### config.mk
export PLATFORM = asap7
export DESIGN_NAME = frame_deserializer
export DESIGN_NICKNAME = d
export VERILOG_FILES = /design/src/rtl/frame_pkg.sv /design/src/rtl/frame_deserializer.sv
export SDC_FILE = /design/constraint.sdc
export NUM_CORES = 1
export LEC_CHECK = 0
export BUFFER_PORTS_ARGS = -buffer_cell BUFx2_ASAP7_75t_R
export CORE_MARGIN = 1.5
export CORE_UTILIZATION = 55
export CORNER = BC
export DETAILED_ROUTE_END_ITERATION = 10
export PLACE_DENSITY_LB_ADDON = 0.12
export SLEW_MARGIN = 20
export SYNTH_ARGS = -nofsm -noshare
export SYNTH_HDL_FRONTEND = slang
export SYNTH_SLANG_ARGS = --single-unit
### constraint.sdc
# times in ps, capacitances in fF
create_clock -name clk -period 265 [get_ports clk]
set_input_delay 53 -clock clk [delete_from_list [all_inputs] [get_ports clk]]
set_output_delay 53 -clock clk [all_outputs]
set_load 2 [all_outputs]
### src/rtl/frame_pkg.sv
// ============================================================================
// frame_pkg : framing constants and receive-state encoding shared by both ends
// Revision  : 1.0
// ============================================================================
`default_nettype none

package frame_pkg;

  localparam logic [7:0] FRAME_HEADER       = 8'hAA;
  localparam logic [7:0] FRAME_FOOTER       = 8'hFF;
  localparam int         FRAME_NUM_CHANNELS = 16;

  typedef enum logic [1:0] {
    ST_IDLE   = 2'd0,
    ST_DATA   = 2'd1,
    ST_FOOTER = 2'd2
  } rx_state_e;

endpackage : frame_pkg

`default_nettype wire

### src/rtl/frame_deserializer.sv
// ============================================================================
// frame_deserializer : HEADER/data/FOOTER byte-stream receiver, parallel output
// Optional: define FRAME_ERR_CNT_EN to add a saturating 16-bit err_count port.
// Revision : 1.0
// ============================================================================
`default_nettype none

module frame_deserializer
  import frame_pkg::*;
#(
  parameter logic [7:0] HEADER       = FRAME_HEADER,
  parameter logic [7:0] FOOTER       = FRAME_FOOTER,
  parameter int         NUM_CHANNELS = FRAME_NUM_CHANNELS,
  parameter int         CW           = $clog2(NUM_CHANNELS)
) (
  input  logic                      clk,
  input  logic                      rst_n,
  input  logic [7:0]                din,
  input  logic                      din_valid,
  output logic [8*NUM_CHANNELS-1:0] frame_data,
  output logic                      frame_valid,
  output logic                      frame_err,
  output logic                      busy,
  output logic [CW-1:0]             ch_cnt
`ifdef FRAME_ERR_CNT_EN
  ,
  output logic [15:0]               err_count
`endif
);

  localparam logic [CW-1:0] C_LAST_CH = CW'(NUM_CHANNELS - 1);

  rx_state_e                 state_q, state_d;
  logic [CW-1:0]             ch_cnt_q, ch_cnt_d;
  logic [8*NUM_CHANNELS-1:0] shadow_q, shadow_d;
  logic [8*NUM_CHANNELS-1:0] frame_data_q, frame_data_d;
  logic                      frame_valid_q, frame_valid_d;
  logic                      frame_err_q, frame_err_d;

  always_ff @(posedge clk or negedge rst_n) begin
    if (!rst_n) begin
      state_q       <= ST_IDLE;
      ch_cnt_q      <= '0;
      shadow_q      <= '0;
      frame_data_q  <= '0;
      frame_valid_q <= 1'b0;
      frame_err_q   <= 1'b0;
    end else begin
      state_q       <= state_d;
      ch_cnt_q      <= ch_cnt_d;
      shadow_q      <= shadow_d;
      frame_data_q  <= frame_data_d;
      frame_valid_q <= frame_valid_d;
      frame_err_q   <= frame_err_d;
    end
  end

  always_comb begin
    state_d       = state_q;
    ch_cnt_d      = ch_cnt_q;
    shadow_d      = shadow_q;
    frame_data_d  = frame_data_q;
    frame_valid_d = 1'b0;
    frame_err_d   = 1'b0;

    case (state_q)
      ST_IDLE: begin
        if (din_valid && (din == HEADER)) begin
          state_d  = ST_DATA;
          ch_cnt_d = '0;
        end
      end

      ST_DATA: begin
        if (din_valid) begin
          for (int k = 0; k < NUM_CHANNELS; k++) begin
            if (ch_cnt_q == CW'(k)) begin
              shadow_d[8*k +: 8] = din;
            end
          end
          // Counter parks on the last index so it never leaves 0..NUM_CHANNELS-1.
          if (ch_cnt_q == C_LAST_CH) begin
            state_d = ST_FOOTER;
          end else begin
            ch_cnt_d = ch_cnt_q + CW'(1);
          end
        end
      end

      ST_FOOTER: begin
        if (din_valid) begin
          ch_cnt_d = '0;
          if (din == FOOTER) begin
            frame_data_d  = shadow_q;
            frame_valid_d = 1'b1;
            state_d       = ST_IDLE;
          end else if (din == HEADER) begin
            frame_err_d = 1'b1;
            state_d     = ST_DATA;
          end else begin
            frame_err_d = 1'b1;
            state_d     = ST_IDLE;
          end
        end
      end

      default: begin
        state_d  = ST_IDLE;
        ch_cnt_d = '0;
      end
    endcase
  end

`ifdef FRAME_ERR_CNT_EN
  logic [15:0] err_count_q;

  always_ff @(posedge clk or negedge rst_n) begin
    if (!rst_n) begin
      err_count_q <= '0;
    end else if (frame_err_d && (err_count_q != 16'hFFFF)) begin
      err_count_q <= err_count_q + 16'd1;
    end
  end

  assign err_count = err_count_q;
`endif

  assign frame_data  = frame_data_q;
  assign frame_valid = frame_valid_q;
  assign frame_err   = frame_err_q;
  assign busy        = (state_q != ST_IDLE);
  assign ch_cnt      = ch_cnt_q;

endmodule : frame_deserializer

`default_nettype wire

==> results of run 1 <==
-- cell usage after synthesis, types with 16 or more instances --
cell,number
DFFASRHQNx1,264
INVx1,156
OA21x2,148
NAND2x1,132
AO21x1,118
AOI21x1,94
BUFx2,29
BUFx3,21
OR2x2,20
AND2x2,19
BUFx6f,17
AND3x1,16
-- per-layer routing --
metal | global-route usage [%] | up-vias | routed length (um)
M7 | 0 | - | 0
M6 | 0 | 0 | 0
M5 | 1.75 | 0 | 90
M4 | 2.40 | 116 | 419
M3 | 18.9 | 757 | 1660
M2 | 23.8 | 6213 | 1240
M1 | - | 3994 | -
-- cells by family after synthesis --
kind of cell | after synthesis
AO/OA/AOI/OAI | 363
flip-flops | 264
other | 1
buffers and inverters | 230
AND/OR/NAND/NOR | 210
-- flip-flops by register name (all words and copies together), names as in the netlist --
name / count
frame_valid: 1
state_q: 2
shadow_q: 128
frame_data: 128
frame_err: 1
ch_cnt: 4
-- report_power, final --
part	leakage [uW]	internal [uW]	total [uW]	switching (uW)
Combinational	0.0722	135	367	231
Sequential	0.0295	1160	1250	88.9
Clock	0.00780	869	1400	526
-- cell type report --
class	instances	area, um2	share of cell area [%]
sequential	264	100	49.2
inverter	156	6.82	3.36
timing repair buffer	197	16.3	8.03
tie	264	11.5	5.68
clock buffer	54	8.97	4.41
tap	128	3.73	1.84
multi-input combinational	573	55.8	27.4
-- stage by stage --
step	area (um2)	hold WS [ps]	cells	setup slack, ps
2_1_floorplan	181	36.1	1331	61.8
3_3_place_gp	194	47.7	1578	35.8
3_5_place_dp	194	47.9	1578	32.1
4_1_cts	203	0.0359	1635	25.1
5_1_grt	203	6.19	1636	16.7
6_report	203	9.17	1636	27.5
-- critical path: cells and delay by family, from the launching register on --
kind / cells / cell delay (ps)
buf+inv: 2 / 47
flops: 1 / 61
-- worst max-delay path by stage --
stage / to / from / depth (start not counted) / slack [ps]
global route: ch_cnt[2] / ch_cnt[2] / 2 / 17
detailed placement: frame_data[84] / din[6] / 6 / 32
global placement: frame_data[84] / din[6] / 6 / 36
CTS: ch_cnt[2] / ch_cnt[2] / 2 / 25
floorplan: frame_data[107] / din[4] / 6 / 62
finish: ch_cnt[2] / ch_cnt[2] / 2 / 28
==> results.cfg, run 1 <==
[timing]
finalHoldViolations = 0
fin_setup_tns_ps = 0
slew_viol_final = 0
clock_skew_ps = 5.34
slew_headroom_pct = 52.0
min_period_over_period_pct = 89.6
rsz0062_at_grt = false
setup_viol = 0
fmax_ghz = 4.21
worst_pin_slew_ps = 154
fin_crit_ps = 237

[yosys]
synth.top_cell.area_share_pct = 58.9
synth_comb_area_leader = compound AO/OA/AOI/OAI gates
synth_simple_gate_area_share_pct = 11.2
avgSynthCellArea_um2 = 0.159
synth.distinct_cells = 25
synthAdderAreaFrac_pct = 0
synthesis.area_um2 = 170
synthArstFlopShare_pct = 100
ys_warn_count = 1
synth_top_cell_by_area = DFFASRHQNx1
synth-compound-area-share_pct = 21.7
ys_seq_elements = 264
postSynthCellCount = 1068
synth_ff_type = DFFASRHQNx1
seq_area_frac_synth_pct = 58.9
synth-xor-area-share_pct = 0
synthTopCellsByArea = DFFASRHQNx1 (59%), OA21x2 (8.9%), NAND2x1 (6.8%)

[worst_setup_path]
worstSetupPathType = register to primary output
reg2reg_to = shadow_q[80]
cp_data_required_time_ps = 212
max_stage_delay_ps = 61
path_cells = INVx1 > BUFx2
crit_arrival_ps = 184
r2r-start = ch_cnt[3]
crit_path_end_kind = primary output
r2r_setup_slack_ps = 42
reg2regPathDepth = 5
cp_slowest_cell = DFFASRHQNx1
cp_max_fo = 8
crit_path_start_kind = register

[grt]
grt_max_degree = 63
grt_pass1_wl_um = 5360
grt_overflow = 0
grt_use_total_pct = 9.52
grt_pass1_vias = 9825

[place]
port_buffers = 145
place.gp.congestion = 0.555
dpl.hpwl_um = 2350

[routing]
antenna_left = 0
drt_pass1_iterations = 4
vias_per_cell = 6.77
routed_wl_um = 3410
drt-initial-drc-count = 261
drc = 0
vias = 11100
wl_per_cell_um = 2.08

[floorplanning]
die_h_um = 20.6
die_w_um = 20.6
rows = 64
io_pins = 146
start_util_pct = 56.0
fp.coreArea_um2 = 303
die-area_um2 = 423

[cts]
htreeDepth = 1
path_clk_slew_ps = 13
cts_resized = 0
cts_tree = built
cts_max_path_buffers = 3
clock_sinks = 264
holdBufCountCts = 3
cts_root_buf = BUFx4
insertion_delay_ps = 75
cts_setup_buffers = 0
cts_buffers = 30

[power]
power_leakage_uw = 0.109
total_power_uw = 3010
max-vdd-ir-drop_mv = 4.53
cellPowerDensity_nw_per_um2 = 14800

[worst_hold_path]
min_path_type = input pin to asynchronous set/reset pin

[cells_and_area]
antenna_cells = 0
fillers = 1596
mostFrequentLayoutCells = DFFASRHQNx1 (264), TIEHIx1 (264), INVx1 (156)
layout.nets = 1497
syn_to_final_growth_pct = 19.6
fin_util_pct = 67.0
drive_above_1_share_pct = 29.1

[run]
maxCapViolations = 0

[status]
status = finished, final reports clean
No activity file was read; power rests on OpenSTA's default activity.
==> run 2, diff against run 1 <==
==> constraint.sdc (replaced) <==
# times in ps, capacitances in fF
create_clock -name clk -period 265 [get_ports clk]
set_input_delay 26.5 -clock clk [delete_from_list [all_inputs] [get_ports clk]]
set_output_delay 26.5 -clock clk [all_outputs]
set_load 2 [all_outputs]
==> run 2 against run 1 <==
Net effect:
- combinational power about the same
- final cell count increased by 0.61%
- largest power group unchanged
- non-clock buffer count rose by 10
- wire length is 1.9% lower
- first-iteration DRC count grew 5.0%
- fmax increased by 6.3%
- die area stayed put
==> results.cfg, run 2 (synthesized netlist as in run 1, its figures left out) <==
[status]
status = finished, final reports clean

[worst_setup_path]
crit_path_end_kind = register
crit_path_start_kind = register
crit_path_start = ch_cnt[0]
crit_arrival_ps = 281
cp_data_required_time_ps = 323
worstSetupPathType = register to register
r2r-start = ch_cnt[0]
cp_max_fo = 29

[grt]
grt_pass1_wl_um = 5290
grt_pass1_vias = 9888
grt_overflow = 0
grt_max_degree = 61
grt_use_total_pct = 9.42

[timing]
fin_setup_tns_ps = 0
fin_crit_ps = 223
rsz0062_at_grt = false
worst_pin_slew_ps = 236
setup_viol = 0
min_period_over_period_pct = 84.3
fmax_ghz = 4.48
setup_slack_ps = 41.6
slew_headroom_pct = 26.3
slew_viol_final = 0
clock_skew_ps = 4.66
finalHoldViolations = 0

[cts]
cts_setup_buffers = 0
htreeDepth = 1
cts_max_path_buffers = 3
clock_sinks = 264
path_clk_slew_ps = 13
cts_resized = 0
cts_root_buf = BUFx4
cts_buffers = 30
insertion_delay_ps = 74
cts_tree = built

[power]
internal_power_uw = 2110
pwr-share-seq_pct = 42.2
switching_share_pct = 28.6
cellPowerDensity_nw_per_um2 = 14500
combPwrFrac_pct = 12.4
power_leakage_uw = 0.109
switching_power_uw = 845
clkPwrFrac_pct = 45.3
max-vdd-ir-drop_mv = 5.30

[cells_and_area]
stdcell_area_um2 = 203
drive_above_1_share_pct = 29.6
fin_util_pct = 67.1
syn_to_final_growth_pct = 19.7
fin_cells = 1646
layout.nets = 1507
mostFrequentLayoutCells = DFFASRHQNx1 (264), TIEHIx1 (264), BUFx2 (168)
antenna_cells = 0

[floorplanning]
die_w_um = 20.6
die-area_um2 = 423
fp.coreArea_um2 = 303
die_h_um = 20.6
rows = 64
start_util_pct = 56.0
io_pins = 146

[place]
port_buffers = 145
post-place-ws_ps = 50.1
place.gp.congestion = 0.559
dpl.hpwl_um = 2300
dp.cells = 1574
place_area_um2 = 193

[worst_hold_path]
min_path_type = input pin to register
hold_path_startpoint = din[3]

[routing]
routed_wl_um = 3350
drt_pass1_iterations = 3
vias_per_cell = 6.62
drt-initial-drc-count = 274
drc = 0
vias = 10900
antenna_left = 0
wl_per_cell_um = 2.03

[run]
maxCapViolations = 0
==> run 2: changes by cell type in the layout (fill, tap and decap cells not counted), sizes merged <==
| cell | delta |
|---|---|
| BUF | +9 |
| INV | +1 |
==> run 2: routing by layer <==
layer | routed length (um) | global-route usage, % | vias up | part of all wire (%)
M4 | 422 | 2.52 | 108 | 13
M2 | 1200 | 22.9 | 6045 | 36
M3 | 1650 | 19.1 | 727 | 49
M1 | - | - | 4014 | -
M5 | 76 | 1.60 | 0 | 2.3
M6 | 0 | 0 | 0 | 0
M7 | 0 | 0 | - | 0
==> run 2: per-stage QoR <==
stage | hold WS, ps | total power (uW)
floorplan | 9.60 | 1550
global placement | 44.0 | 1630
detailed placement | 43.8 | 1630
CTS | 4.04 | 2960
global route | 2.23 | 3040
finish | 6.38 | 2950
==> run 2: path summary, 6_finish.rpt <==
path | slack, ps | cells after the start | end
max | 42 | 5 | shadow_q[41]
min | 6 | 4 | shadow_q[67]
max reg2reg | 42 | 5 | shadow_q[41]
min reg2reg | 45 | 2 | frame_data[7]
max in group asynchronous | 164 | 5 | frame_data[72]
min in group asynchronous | 8 | 5 | frame_data[6]
==> run 2: worst max-delay path, stage by stage (launching register included) <==
cell and delay [ps]:
DFFASRHQNx1 59, INVx1 19, AND5x1 37, BUFx6f 26, AND2x2 30, AO21x1 17
==> run 2: cell type report <==
| class | instances | area (um2) |
|---|---|---|
| Clock buffer | 53 | 8.50 |
| Clock inverter | 1 | 0.102 |
| Fill cell | 1624 | 99.9 |
| Inverter | 156 | 6.82 |
| Multi-Input combinational cell | 573 | 55.8 |
| Sequential cell | 264 | 100 |
| Tap cell | 128 | 3.73 |
| Tie cell | 264 | 11.5 |
| Timing Repair Buffer | 207 | 16.8 |
==> run 2: power groups by stage <==
| stage | Clock (uW) | Sequential (uW) | Combinational, uW |
|---|---|---|---|
| 2_1_floorplan | 0 | 1260 | 292 |
| 3_3_place_gp | 0 | 1270 | 357 |
| 3_5_place_dp | 0 | 1270 | 362 |
| 4_1_cts | 1350 | 1250 | 368 |
| 5_1_grt | 1400 | 1250 | 389 |
| 6_report | 1340 | 1250 | 368 |
==> run 2: timing repair <==
action                                  4_1_cts  5_1_grt
endpoints found under the setup margin        0        0
hold endpoints to repair                    175        0
hold buffers                                 18        0
==> run 3, diff against run 2 <==
clock period = 220 ps   (was 265 ps; I/O delays follow)
==> run 3 against run 2 <==
Net effect:
- clock skew up 0.59 ps
- sequential share of layout area down 0.14 points
- flip-flop and latch count unchanged
- sequential power up 20%
- combinational power up 27%
- total power up 16%
- via count up 2.7%
- fmax up 2.8%
- non-clock buffer count up 17
- global-route usage up 0.31 points
- wire length up 3.3%
- largest cell class unchanged
==> results.cfg, run 3 (synthesized netlist as in run 1, its figures left out) <==
[grt]
m3_usage_pct = 19.7
grt_max_degree = 62
top_usage_layer = M2
grt_use_total_pct = 9.73
grt_pass1_wl_um = 5450
grt_overflow = 0
grtUsagem2_pct = 23.5
grt_pass1_vias = 10100
gr-usage-m4_pct = 2.59

[status]
status = finished, final reports clean

[cells_and_area]
drive_above_1_share_pct = 30.1
antenna_cells = 0
seqCellArea_um2 = 100
mostFrequentLayoutCells = DFFASRHQNx1 (264), TIEHIx1 (264), BUFx2 (171)
syn_to_final_growth_pct = 20.0
layout.nets = 1523
multi_input_area_um2 = 55.8
fillers = 1627

[floorplanning]
die_h_um = 20.6
die_w_um = 20.6
start_util_pct = 56.0
die-area_um2 = 423
io_pins = 146
rows = 64
fp.coreArea_um2 = 303

[worst_setup_path]
crit_path_start_kind = register
cp_slowest_cell = DFFASRHQNx1
cp_max_fo = 61
path_cells = BUFx3 > AND5x2 > BUFx24 > NAND2x1 > OA21x2
cp_data_required_time_ps = 279
worstSetupPathType = register to register
max_stage_delay_ps = 43
crit_path_end_kind = register
crit_arrival_ps = 276

[timing]
rsz0062_at_grt = false
slew_headroom_pct = 50.9
fin_crit_ps = 217
min_period_over_period_pct = 98.8
clock_skew_ps = 5.25
slew_viol_final = 0
finalHoldViolations = 0
worst_pin_slew_ps = 157
fin_setup_tns_ps = 0
setup_viol = 0
fmax_ghz = 4.60

[run]
maxCapViolations = 0

[cts]
cts_tree = built
clock_sinks = 264
cts_setup_buffers = 0
cts_max_path_buffers = 3
htreeDepth = 1
insertion_delay_ps = 74
path_clk_slew_ps = 13
cts_root_buf = BUFx4
cts_buffers = 29

[worst_hold_path]
min_path_type = input pin to register

[power]
total_power_uw = 3420
max-vdd-ir-drop_mv = 6.08
power_leakage_uw = 0.110
cellPowerDensity_nw_per_um2 = 16800

[routing]
vias = 11200
routed_wl_um = 3460
drt-initial-drc-count = 287
drc = 0
antenna_left = 0
vias_per_cell = 6.75
wl_per_cell_um = 2.08
drt_pass1_iterations = 4

[place]
port_buffers = 145
dpl.hpwl_um = 2390
place.gp.congestion = 0.552
## run 3: changes by cell type in the layout (fill, tap and decap cells not counted), sizes merged
cell	previous run	this run
BUF	260	272
## run 3: power breakdown
part,internal (uW),switching [uW]
combinational,176,290
clock,843,613
sequential,1400,104
total,2420,1010
## run 3: final cells by class
class                   count  share of cell area (%)
multi-input cells         573                    27.4
clock buffers              48                    3.62
clock inverters             1                  0.0357
well taps                 128                    1.83
inverters                 156                    3.35
repair buffers            224                    9.09
tie cells                 264                    5.66
flip-flops and latches    264                    49.1
## run 3: worst paths after layout
check	start	end	slack (ps)	cells past startpoint
hold reg to reg	shadow_q[1]	frame_data[1]	46	2
max in group asynchronous	rst_n	shadow_q[27]	142	5
setup / recovery	state_q[0]	frame_data[117]	3	5
setup reg to reg	state_q[0]	frame_data[117]	3	5
hold / removal	din[1]	shadow_q[65]	4	4
min in group asynchronous	rst_n	frame_data[61]	7	5
## run 3: critical path: cells and delay by family, from the launching register on
family                 cells  cell delay, ps
AO/OA/AOI/OAI              1              19
buffers and inverters      2              45
flip-flops                 1              43
AND/OR/NAND/NOR            2              53
## run 3: stage by stage
step           worst slack [ps]  cell area [um2]  cells  hold WS [ps]  utilization, %
2_1_floorplan              22.3              181   1331          5.10               -
4_1_cts                    13.1              204   1658         0.705            67.3
3_5_place_dp               23.8              195   1591          36.1            64.4
5_1_grt                  0.0227              204   1658         0.447            67.3
3_3_place_gp               25.8              195   1591          37.2            64.4
6_report                   2.63              204   1658          3.82            67.3
## run 3: what timing repair did
item,in CTS,in global routing
hold endpoints to repair,222,0
gates resized for setup,0,0
hold buffers,18,0
## run 3: routing by layer
layer | up-vias | wire length, um | part of all wire [%]
M7 | - | 0 | 0
M6 | 0 | 0 | 0
M5 | 0 | 100 | 2.9
M4 | 123 | 422 | 12
M3 | 785 | 1700 | 49
M2 | 6240 | 1240 | 36
M1 | 4042 | - | -
